File: config.mk
export PLATFORM = asap7
export DESIGN_NAME = pp_sequencer
export DESIGN_NICKNAME = d
export VERILOG_FILES = /design/src/rtl/pp_sequencer.sv
export SDC_FILE = /design/constraint.sdc
export NUM_CORES = 1
export LEC_CHECK = 0
export BUFFER_PORTS_ARGS = -buffer_cell BUFx2_ASAP7_75t_R
export CORE_MARGIN = 1
export CORE_UTILIZATION = 45
export CORNER = WC
export DETAILED_ROUTE_END_ITERATION = 10
export GPL_TIMING_DRIVEN = 1
export PLACE_DENSITY = 0.69
export SYNTH_ARGS = -nofsm -noshare
export SYNTH_HDL_FRONTEND = slang
export SYNTH_SLANG_ARGS = --single-unit
File: constraint.sdc
# times in ps, capacitances in fF
create_clock -name clock -period 847 [get_ports clock]
set_input_delay 169.4 -clock clock [delete_from_list [all_inputs] [get_ports clock]]
set_output_delay 169.4 -clock clock [all_outputs]
set_load 10 [all_outputs]
File: src/rtl/pp_sequencer.sv
// Tiny two-bit sequencer: fetches INC/JNO/HLT opcodes from a 4-word memory and executes them.
// One state per clock; fetch states hold mem_req/mem_addr until mem_ack, so memory wait states simply stretch them.
module pp_sequencer #(
    parameter int COUNT_W = 8
) (
    input  logic               clock,
    input  logic               reset,
    input  logic               start,
    output logic               mem_req,
    output logic [1:0]         mem_addr,
    input  logic               mem_ack,
    input  logic [1:0]         mem_data,
    output logic [1:0]         acc,
    output logic               status,
    output logic [1:0]         pc,
    output logic               busy,
    output logic               halted,
    output logic               error,
    output logic [COUNT_W-1:0] retired
);

    typedef enum logic [2:0] {
        ST_IDLE      = 3'd0,
        ST_FETCH_OP  = 3'd1,
        ST_DECODE    = 3'd2,
        ST_FETCH_ARG = 3'd3,
        ST_HALTED    = 3'd4,
        ST_ERROR     = 3'd5
    } state_e;

    localparam logic [1:0] OP_INC = 2'b00;
    localparam logic [1:0] OP_JNO = 2'b01;
    localparam logic [1:0] OP_HLT = 2'b10;

    state_e             r_state;
    state_e             w_state_nxt;
    logic [1:0]         r_ir;
    logic [1:0]         w_ir_nxt;
    logic [1:0]         r_pc;
    logic [1:0]         w_pc_nxt;
    logic [1:0]         r_acc;
    logic [1:0]         w_acc_nxt;
    logic               r_status;
    logic               w_status_nxt;
    logic [COUNT_W-1:0] r_retired;
    logic [COUNT_W-1:0] w_retired_nxt;
    logic               w_retire;
    logic               w_clear;

    always_ff @(posedge clock or negedge reset) begin
        if (!reset) begin
            r_state <= ST_IDLE;
        end else begin
            r_state <= w_state_nxt;
        end
    end

    always_comb begin
        w_state_nxt  = r_state;
        w_ir_nxt     = r_ir;
        w_pc_nxt     = r_pc;
        w_acc_nxt    = r_acc;
        w_status_nxt = r_status;
        w_retire     = 1'b0;
        w_clear      = 1'b0;

        case (r_state)
            ST_IDLE, ST_HALTED, ST_ERROR: begin
                if (start) begin
                    w_clear      = 1'b1;
                    w_pc_nxt     = 2'b00;
                    w_acc_nxt    = 2'b00;
                    w_status_nxt = 1'b0;
                    w_state_nxt  = ST_FETCH_OP;
                end
            end
            ST_FETCH_OP: begin
                if (mem_ack) begin
                    w_ir_nxt    = mem_data;
                    w_state_nxt = ST_DECODE;
                end
            end
            ST_DECODE: begin
                case (r_ir)
                    OP_INC: begin
                        // Once status is set the accumulator is frozen; only pc moves.
                        if (!r_status) begin
                            {w_status_nxt, w_acc_nxt} = {1'b0, r_acc} + 3'd1;
                        end
                        w_pc_nxt    = r_pc + 2'd1;
                        w_retire    = 1'b1;
                        w_state_nxt = ST_FETCH_OP;
                    end
                    OP_JNO: begin
                        w_state_nxt = ST_FETCH_ARG;
                    end
                    OP_HLT: begin
                        w_retire    = 1'b1;
                        w_state_nxt = ST_HALTED;
                    end
                    default: begin
                        w_state_nxt = ST_ERROR;
                    end
                endcase
            end
            ST_FETCH_ARG: begin
                if (mem_ack) begin
                    w_pc_nxt    = r_status ? (r_pc + 2'd2) : mem_data;
                    w_retire    = 1'b1;
                    w_state_nxt = ST_FETCH_OP;
                end
            end
            default: begin
                w_state_nxt = ST_IDLE;
            end
        endcase
    end

    always_comb begin
        w_retired_nxt = r_retired;
        if (w_clear) begin
            w_retired_nxt = '0;
        end else if (w_retire && (r_retired != {COUNT_W{1'b1}})) begin
            w_retired_nxt = r_retired + COUNT_W'(1);
        end
    end

    always_ff @(posedge clock or negedge reset) begin
        if (!reset) begin
            r_ir      <= 2'b00;
            r_pc      <= 2'b00;
            r_acc     <= 2'b00;
            r_status  <= 1'b0;
            r_retired <= '0;
        end else begin
            r_ir      <= w_ir_nxt;
            r_pc      <= w_pc_nxt;
            r_acc     <= w_acc_nxt;
            r_status  <= w_status_nxt;
            r_retired <= w_retired_nxt;
        end
    end

    // Request and address come straight from the state register, so reset drops them at once.
    assign mem_req  = (r_state == ST_FETCH_OP) || (r_state == ST_FETCH_ARG);
    assign mem_addr = (r_state == ST_FETCH_ARG) ? (r_pc + 2'd1) : r_pc;
    assign busy     = (r_state == ST_FETCH_OP) || (r_state == ST_DECODE) ||
                      (r_state == ST_FETCH_ARG);
    assign halted   = (r_state == ST_HALTED);
    assign error    = (r_state == ST_ERROR);
    assign acc      = r_acc;
    assign status   = r_status;
    assign pc       = r_pc;
    assign retired  = r_retired;

endmodule

==> results of run 1 <==
-- worst reg2reg max path, stage by stage (launching register included) --
cell and delay [ps]:
DFFASRHQNx1 144, INVx1 68, AND3x1 79, AO33x2 56, AO211x2 35, OA21x2 32
-- routing by layer --
metal	global-route usage [%]	up-vias	share of wire, %
M3	12.9	84	51
M4	2.43	16	9.0
M2	13.0	697	36
M5	2.62	0	4.2
M7	0	-	0
M1	-	494	-
M6	0	0	0
-- stage by stage --
stage / hold slack, ps / util (%)
after detailed placement: 91.4 / 55.5
after CTS: 90.3 / 56.6
after global routing: 92.9 / 56.6
after global placement: 89.8 / 55.5
final: 90.8 / 56.6
after floorplan: 86.5 / -
-- area by class of cell --
| type | count | area (um^2) |
|---|---|---|
| repair buffers | 24 | 1.75 |
| multi-input cells | 81 | 8.37 |
| well taps | 44 | 1.28 |
| fillers | 199 | 15.6 |
| clock buffers | 4 | 0.394 |
| inverters | 20 | 0.933 |
| flip-flops and latches | 18 | 6.82 |
| tie cells | 18 | 0.787 |
-- registers in the layout, summed over array words and instances (netlist names) --
| name | flops |
|---|---|
| pc | 2 |
| status | 1 |
| retired | 8 |
| r_state | 3 |
| r_ir | 2 |
| acc | 2 |
-- how the worst min path moves through the flow --
stage | end | slack, ps
after global routing | retired[7] | 93
after CTS | retired[7] | 90
after detailed placement | retired[7] | 91
after global placement | retired[7] | 90
final | retired[7] | 91
after floorplan | retired[7] | 86
-- synth_stat cells (2+ instances only) --
| library cell | count | area (um^2) |
|---|---|---|
| AND2x2 | 5 | 0.437 |
| AND3x1 | 10 | 0.875 |
| AND3x2 | 2 | 0.204 |
| AND5x1 | 2 | 0.233 |
| AO21x1 | 7 | 0.612 |
| AO32x1 | 4 | 0.467 |
| BUFx2 | 2 | 0.146 |
| BUFx6f | 3 | 0.437 |
| DFFASRHQNx1 | 18 | 6.82 |
| INVx1 | 18 | 0.787 |
| INVx3 | 2 | 0.146 |
| NAND2x1 | 8 | 0.700 |
| NOR2x1 | 5 | 0.437 |
| OA211x2 | 2 | 0.233 |
| OA21x2 | 6 | 0.612 |
| OAI21x1 | 3 | 0.350 |
| OR2x2 | 2 | 0.175 |
| OR3x1 | 5 | 0.437 |
| OR4x1 | 4 | 0.408 |
| OR4x2 | 4 | 0.467 |
| XNOR2x2 | 3 | 0.481 |
-- power by group --
part           total (mW)  leakage (nW)  switching (mW)  internal (mW)
Clock              0.0121          6.13         0.00616        0.00595
Sequential         0.0308          36.4         0.00854         0.0222
Combinational      0.0703           165          0.0438         0.0263
-- cell usage in the layout, fill, tap and decap left out, types with 3 or more instances in the layout --
cell type    synthesis  final
OAI21x1              3      3
DFFASRHQNx1         18     18
AO32x1               4      4
NAND2x1              8      8
TIEHIx1              1     18
INVx1               18     18
AO21x1               7      7
AND3x1              10     10
AND2x2               5      5
OR4x2                4      4
NOR2x1               5      5
OA21x2               6      6
OR3x1                5      5
BUFx2                2     27
XNOR2x2              3      3
OR4x1                4      4
-- logic make-up after synthesis --
group                     count (synthesis)  synth area share (%)
and+or+nand+nor                          51                  29.0
buffers and inverters                    25                  9.05
DFF                                      18                  40.7
AOI/OAI and AO/OA                        26                  17.1
other                                     1                 0.261
xor gates and xnor gates                  4                  3.83
==> impl_metrics.json, run 1 <==
{
  "coreArea_um2": 35.9,
  "cts-hold-fix-buffers": 0,
  "rsz0062_at_grt": "no",
  "drt-pass1-iter-count": 2,
  "end_kind": "primary output",
  "ys_async_sr_fraction_pct": 100,
  "setup_viol": 0,
  "fin_ws_ps": 166,
  "post_synth_num_cell_types": 31,
  "track_usage_pct": 6.32,
  "tns_ps": 0,
  "port_buffers": 24,
  "ir_worst_vdd_mv": 1.85,
  "cp-endpoint": "mem_addr[1]",
  "r2r_slack_ps": 413,
  "path_class": "register to primary output",
  "p_leak_nw": 207,
  "crit_slowest_cell": "DFFASRHQNx1",
  "status": "completed",
  "grt-ovfl-total": 0,
  "final_cell_area_um2": 20.3,
  "grt_pass1_vias": 1238,
  "n_antenna_cell": 0,
  "r2r_cells": 5,
  "numCtsBuffers": 3,
  "routabilityCongestion": 0.534,
  "dp.cells": 205,
  "post-cts-setup-buffer-count": 0,
  "netlist_instances": 125,
  "hp-class": "register to register",
  "worstHoldStart": "retired[7]",
  "hold_viol_final": 0,
  "dieArea_um2": 65.6,
  "cts_resized": 0,
  "path_clk_slew_ps": 49,
  "r2r-end": "pc[1]",
  "ys_seq_elements": 18,
  "die_h_um": 8.10,
  "dr_total_vias": 1291,
  "crit_cells": 5,
  "ys_warn_count": 1,
  "yosysSeqAreaShare_pct": 40.7,
  "cp-startpoint": "r_state[0]",
  "period_share_pct": 80.3,
  "cts_root_buf": "BUFx2",
  "fin_crit_ps": 681,
  "drv_cap": 0,
  "cts_tree": "built",
  "netlist_area_um2": 16.8,
  "wl_per_cell_um": 1.59,
  "pre_cts_ws_ps": 256,
  "cpPeakStageDelay_ps": 144,
  "critical_path.top_delay_family": "flip-flops",
  "wl_m2_um": 118,
  "grt_pass1_wl_um": 538,
  "relSlewSlack_pct": 59.6,
  "via_per_inst": 6.18,
  "ant_nets": 0,
  "required_ps": 678,
  "clock_sinks": 18,
  "clock.fmax_ghz": 1.47,
  "ios": 25,
  "hpwlAfterDp_um": 251,
  "arrival_ps": 511,
  "crit_chain": "INVx1, AND3x1, AND2x2, XNOR2x2, BUFx2",
  "htree_levels": 1,
  "syn_to_final_growth_pct": 21.4,
  "fin_cells": 209,
  "total_power_mw": 0.113,
  "initial_core_util_pct": 46.6,
  "postSynthAreaPerCell_um2": 0.134,
  "dpl_cell_area_um2": 19.9,
  "cp_max_fo": 9,
  "fin_nets": 172,
  "drcViolationCount": 0,
  "core.rowCount": 22,
  "wirelength_um": 332,
  "wl_m3_um": 168,
  "drt_iter0_drc": 25,
  "hold_depth": 1,
  "crit-reg2reg-launch": "r_state[0]",
  "drive_above_1_share_pct": 36.4,
  "finalMaxSlewViolations": 0,
  "power_density_nw_per_um2": 5560,
  "tightest_slew_ps": 129,
  "m4_length_um": 30,
  "grt_max_degree": 19,
  "critPathBufInv": 2,
  "yosys_most_used_dff": "DFFASRHQNx1",
  "clock_latency_ps": 67,
  "clock_path_buffers": 2,
  "die_w_um": 8.10,
  "critPathLaunchType": "register",
  "finalClockSkew_ps": 5.84
}
Note: power is estimated with default switching activity, not from simulation.
==> run 2: changes to the inputs <==
==> constraint.sdc (replaced) <==
# times in ps, capacitances in fF
create_clock -name clock -period 646 [get_ports clock]
set_input_delay 129.2 -clock clock [delete_from_list [all_inputs] [get_ports clock]]
set_output_delay 129.2 -clock clock [all_outputs]
set_load 10 [all_outputs]
==> run 2 against run 1 <==
First-iteration DRC count rose by 80%; critical path depth did not move; cell count did not move; clock power fell by 5%; global-route usage rose by 0.085 points; critical endpoint unchanged; largest power group unchanged.
==> impl_metrics.json, run 2 (synthesized netlist as in run 1, its figures left out) <==
{
  "cts_root_buf": "BUFx2",
  "cts-hold-fix-buffers": 0,
  "p_sw_mw": 0.0765,
  "fin_hold_ws_ps": 71.6,
  "dr_total_vias": 1294,
  "crit_chain": "INVx3, AND3x1, AND2x2, XNOR2x2, BUFx2",
  "finalMaxSlewViolations": 0,
  "htree_levels": 1,
  "regArea_um2": 6.82,
  "required_ps": 517,
  "drv_cap": 0,
  "core.rowCount": 22,
  "multi_input_area_um2": 8.37,
  "critPathLaunchType": "register",
  "hold_viol_final": 0,
  "rsz0062_at_grt": "no",
  "status": "completed",
  "relSlewSlack_pct": 59.6,
  "ant_nets": 0,
  "dpl_cell_area_um2": 20.0,
  "drcViolationCount": 0,
  "final_common_cell": "BUFx2",
  "cts_tree": "built",
  "ios": 25,
  "grt_max_degree": 19,
  "ir_worst_vdd_mv": 2.34,
  "final_cell_area_um2": 20.2,
  "setup_viol": 0,
  "coreArea_um2": 35.9,
  "period_share_pct": 94.7,
  "path_clk_slew_ps": 47,
  "seq_power_share_pct": 26.8,
  "cp-startpoint": "r_state[1]",
  "clock_sinks": 18,
  "wl_per_cell_um": 1.62,
  "drive_above_1_share_pct": 36.4,
  "layout_common_cells": "BUFx2 (28), INVx1 (18), DFFASRHQNx1 (18), TIEHIx1 (18), AND3x1 (10)",
  "dieArea_um2": 65.6,
  "largest_register_ffs": 8,
  "wirelength_um": 338,
  "fin_cells": 209,
  "die_h_um": 8.10,
  "tns_ps": 0,
  "via_per_inst": 6.19,
  "syn_to_final_growth_pct": 20.8,
  "intPower_mw": 0.0680,
  "fin_nets": 173,
  "die_w_um": 8.10,
  "crit-reg2reg-launch": "r_state[1]",
  "combPwrFrac_pct": 65.2,
  "post-cts-setup-buffer-count": 0,
  "clock_path_buffers": 2,
  "utilization_pct": 56.3,
  "drt_iter0_drc": 45,
  "cp_max_fo": 10,
  "clock.fmax_ghz": 1.64,
  "tightest_slew_ps": 129,
  "p_leak_nw": 205,
  "drt-pass1-iter-count": 2,
  "port_buffers": 24,
  "track_usage_pct": 6.41,
  "routabilityCongestion": 0.537,
  "path_class": "register to primary output",
  "n_antenna_cell": 0,
  "swShare_pct": 52.9,
  "hpwlAfterDp_um": 260,
  "dp.cells": 206,
  "numCtsBuffers": 3,
  "cpPeakStageDelay_ps": 146,
  "initial_core_util_pct": 46.6,
  "fin_crit_ps": 612,
  "nFillCells": 194,
  "clock_latency_ps": 66,
  "crit_slowest_cell": "DFFASRHQNx1",
  "cts_resized": 0,
  "hp-class": "input pin to asynchronous set/reset pin",
  "end_kind": "primary output",
  "grt_pass1_vias": 1240,
  "power_density_nw_per_um2": 7150,
  "grt_pass1_wl_um": 547,
  "finalClockSkew_ps": 5.18,
  "grt-ovfl-total": 0,
  "arrival_ps": 482,
  "pwr-share-clk_pct": 7.9
}
-- run 2: metal layers --
| metal | vias up | GRT usage [%] | routed length [um] | share of wire [%] |
|---|---|---|---|---|
| M1 | 495 | - | - | - |
| M2 | 717 | 13.4 | 128 | 38 |
| M3 | 66 | 13.2 | 172 | 51 |
| M4 | 16 | 2.25 | 24 | 7.1 |
| M5 | 0 | 2.49 | 12 | 3.6 |
| M6 | 0 | 0 | 0 | 0 |
| M7 | - | 0 | 0 | 0 |
-- run 2: path summary, 6_finish.rpt --
kind                            slack (ps)  cells past startpoint           to
worst max-delay path                    34                      5  mem_addr[1]
worst min-delay path                    72                      1   r_state[1]
worst max register to register         227                      5   retired[5]
worst min register to register          90                      1   retired[7]
max in group asynchronous              539                      1       status
min in group clock                      90                      1   retired[7]
-- run 2: power by group through the flow --
stage	Sequential, mW	Combinational, mW	Clock (mW)
final	0.0388	0.0944	0.0115
after global placement	0.0390	0.0931	0
after floorplan	0.0357	0.0868	0
after detailed placement	0.0393	0.0941	0
after global routing	0.0394	0.0975	0.0125
after CTS	0.0387	0.0943	0.0119
-- run 2: worst max-delay path: cells and delay by family, from the launching register on --
family	cells	cell delay, ps
flops	1	146
simple gates	2	118
buf+inv	2	97
xor+xnor	1	52
-- run 2: per-stage QoR --
stage | setup slack, ps | power, mW
global route | 24.4 | 0.149
floorplan | 169 | 0.123
global placement | 129 | 0.132
finish | 34.5 | 0.145
CTS | 35.8 | 0.145
detailed placement | 120 | 0.133
-- run 2: area by class of cell --
type / instances / share of cell area (%)
Timing Repair Buffer: 25 / 9.01
Multi-Input combinational cell: 81 / 41.4
Inverter: 20 / 4.61
Tie cell: 18 / 3.89
Tap cell: 44 / 6.34
Sequential cell: 18 / 33.7
Clock buffer: 3 / 1.08
==> run 3: changes to the inputs <==
--- a/config.mk
+++ b/config.mk
@@ -5,13 +5,14 @@
 export SDC_FILE = /design/constraint.sdc
 export NUM_CORES = 1
 export LEC_CHECK = 0
+export ABC_AREA = 1
 export BUFFER_PORTS_ARGS = -buffer_cell BUFx2_ASAP7_75t_R
 export CORE_MARGIN = 1
 export CORE_UTILIZATION = 45
 export CORNER = WC
 export DETAILED_ROUTE_END_ITERATION = 10
 export GPL_TIMING_DRIVEN = 1
-export PLACE_DENSITY = 0.69
+export PLACE_DENSITY = 0.68
 export SYNTH_ARGS = -nofsm -noshare
 export SYNTH_HDL_FRONTEND = slang
 export SYNTH_SLANG_ARGS = --single-unit
==> run 3 against run 2 <==
Hold slack got worse by 4.8 ps; sequential share of layout area fell by 6.1 points; critical path depth down 1; flip-flop and latch count unchanged; global-route usage decreased by 0.25 points; register-to-register slack got worse by 70 ps; highest routed layer unchanged.
==> impl_metrics.json, run 3 <==
{
  "port_buffers": 24,
  "netlist_area_um2": 21.2,
  "yosysTopAreaCell": "DFFASRHQNx1",
  "numCtsBuffers": 3,
  "postSynthAreaPerCell_um2": 0.133,
  "end_kind": "primary output",
  "m4_length_um": 26,
  "ys_warn_count": 1,
  "drcViolationCount": 0,
  "fin_hold_ws_ps": 66.9,
  "wl_m3_um": 183,
  "status": "completed",
  "final_common_cell": "BUFx2",
  "clock_path_buffers": 2,
  "dpl_cell_area_um2": 24.3,
  "largest_register_ffs": 8,
  "grt_max_degree": 19,
  "layout_common_cells": "BUFx2 (29), NAND2x1 (23), INVx1 (18), DFFASRHQNx1 (18), TIEHIx1 (18)",
  "synth_area_leaders": "DFFASRHQNx1 (32%), NAND2x1 (9.5%), OAI21x1 (7.2%), NOR2x1 (6.2%), NAND3x1 (5.3%)",
  "ys_async_sr_fraction_pct": 100,
  "hpwlAfterDp_um": 287,
  "cts_tree": "built",
  "p_leak_nw": 256,
  "dr_total_vias": 1416,
  "ios": 25,
  "die_w_um": 8.86,
  "grt_pass1_vias": 1374,
  "setup_viol": 0,
  "ys_seq_elements": 18,
  "cts-hold-fix-buffers": 0,
  "fin_ws_ps": 48.8,
  "drive_above_1_share_pct": 28.7,
  "netlist_top_cells_count": "NAND2x1 (23), DFFASRHQNx1 (18), INVx1 (18), NOR2x1 (15), OAI21x1 (13)",
  "required_ps": 517,
  "pre_cts_ws_ps": 136,
  "relSlewSlack_pct": 49.4,
  "grt_pass1_wl_um": 617,
  "cp-endpoint": "mem_addr[0]",
  "finalMaxSlewViolations": 0,
  "path_class": "register to primary output",
  "core.rowCount": 25,
  "netlist_instances": 159,
  "wl_per_cell_um": 1.40,
  "crit_slowest_cell": "DFFASRHQNx1",
  "drt_iter0_drc": 24,
  "wl_m2_um": 131,
  "post_synth_num_cell_types": 28,
  "clock_sinks": 18,
  "critical_path.top_delay_family": "flip-flops",
  "path_clk_slew_ps": 53,
  "htree_levels": 1,
  "r2r-end": "retired[0]",
  "cp-startpoint": "r_state[2]",
  "crit_chain": "NAND2x1, NOR2x1, XOR2x2, BUFx2",
  "critPathBufInv": 1,
  "fin_crit_ps": 597,
  "grt-ovfl-total": 0,
  "drt-pass1-iter-count": 2,
  "dieArea_um2": 78.5,
  "cts_root_buf": "BUFx2",
  "n_antenna_cell": 0,
  "die_h_um": 8.86,
  "tns_ps": 0,
  "hold_viol_final": 0,
  "clock_latency_ps": 68,
  "critPathLaunchType": "register",
  "nFillCells": 259,
  "initial_core_util_pct": 46.1,
  "track_usage_pct": 6.16,
  "ir_worst_vdd_mv": 1.51,
  "via_per_inst": 5.62,
  "cts_resized": 0,
  "arrival_ps": 468,
  "fin_nets": 209,
  "yosysSeqAreaShare_pct": 32.2,
  "tightest_slew_ps": 162,
  "crit_cells": 4,
  "post-cts-setup-buffer-count": 0,
  "yosysMostFrequentCell": "NAND2x1",
  "clock.fmax_ghz": 1.67,
  "power_density_nw_per_um2": 8300,
  "hp-class": "input pin to asynchronous set/reset pin",
  "wirelength_um": 353,
  "yosys_most_used_dff": "DFFASRHQNx1",
  "routabilityCongestion": 0.513,
  "drv_cap": 0,
  "final_cell_area_um2": 24.7,
  "coreArea_um2": 45.9,
  "yosys.area.top_type_share_pct": 32.2,
  "period_share_pct": 92.4,
  "r2r_cells": 6,
  "ant_nets": 0,
  "finalClockSkew_ps": 6.77,
  "rsz0062_at_grt": "no",
  "crit-reg2reg-launch": "r_state[2]",
  "syn_to_final_growth_pct": 16.8,
  "cp_max_fo": 7,
  "r2r_slack_ps": 157,
  "cpPeakStageDelay_ps": 163
}
[run 3: changes by cell type in the layout (fill, tap and decap cells not counted), moves of 6 or more]
cell,change
NAND2x1,+15
OAI21x1,+10
AND3x1,-6
NAND3x1,+7
NOR2x1,+10
[run 3: kinds of logic after synthesis]
| group | Yosys count | synth area share, % |
|---|---|---|
| buf+inv | 30 | 11.0 |
| compound gates | 37 | 19.0 |
| other cells | 1 | 0.207 |
| simple gates | 66 | 32.3 |
| xor+xnor | 7 | 5.30 |
| flops | 18 | 32.2 |
[run 3: through the flow]
step	instances	total power, mW	utilization [%]
6_report	252	0.205	53.8
5_1_grt	252	0.214	53.8
4_1_cts	252	0.206	53.8
3_5_place_dp	248	0.190	53.0
3_3_place_gp	248	0.188	53.0
2_1_floorplan	176	0.181	-
[run 3: layout make-up]
type	instances	area (um^2)	area share (%)
multi-input combinational	110	12.0	48.5
tap	50	1.46	5.90
clock buffer	4	0.394	1.59
tie	18	0.787	3.18
timing repair buffer	26	1.90	7.67
inverter	26	1.39	5.60
sequential	18	6.82	27.6
[run 3: worst min path at each step]
stage                       to  slack (ps)  cells past startpoint
finish              retired[3]          67                      1
global route        retired[3]          67                      1
CTS                 retired[2]          69                      1
detailed placement  retired[7]          84                      1
global placement    retired[7]          84                      1
floorplan           retired[7]          81                      1
[run 3: worst register-to-register path, stage delays in order, from the launching register on]
cell and delay, ps:
DFFASRHQNx1 162, AOI21x1 83, AND2x4 58, AOI21x1 20, BUFx2 84, NAND2x1 38, OAI21x1 18
[run 3: layer usage]
metal | share of wire (%) | vias up | GRT usage [%]
M3 | 52 | 50 | 12.4
M7 | 0 | - | 0
M1 | - | 572 | -
M4 | 7.4 | 15 | 1.90
M2 | 37 | 779 | 13.5
M5 | 3.4 | 0 | 2.16
M6 | 0 | 0 | 0
[run 3: report_power, final]
group	leakage, nW	internal, mW	switching [mW]
Clock	6.13	0.00780	0.00836
Sequential	36.9	0.0325	0.0147
Combinational	213	0.0460	0.0954
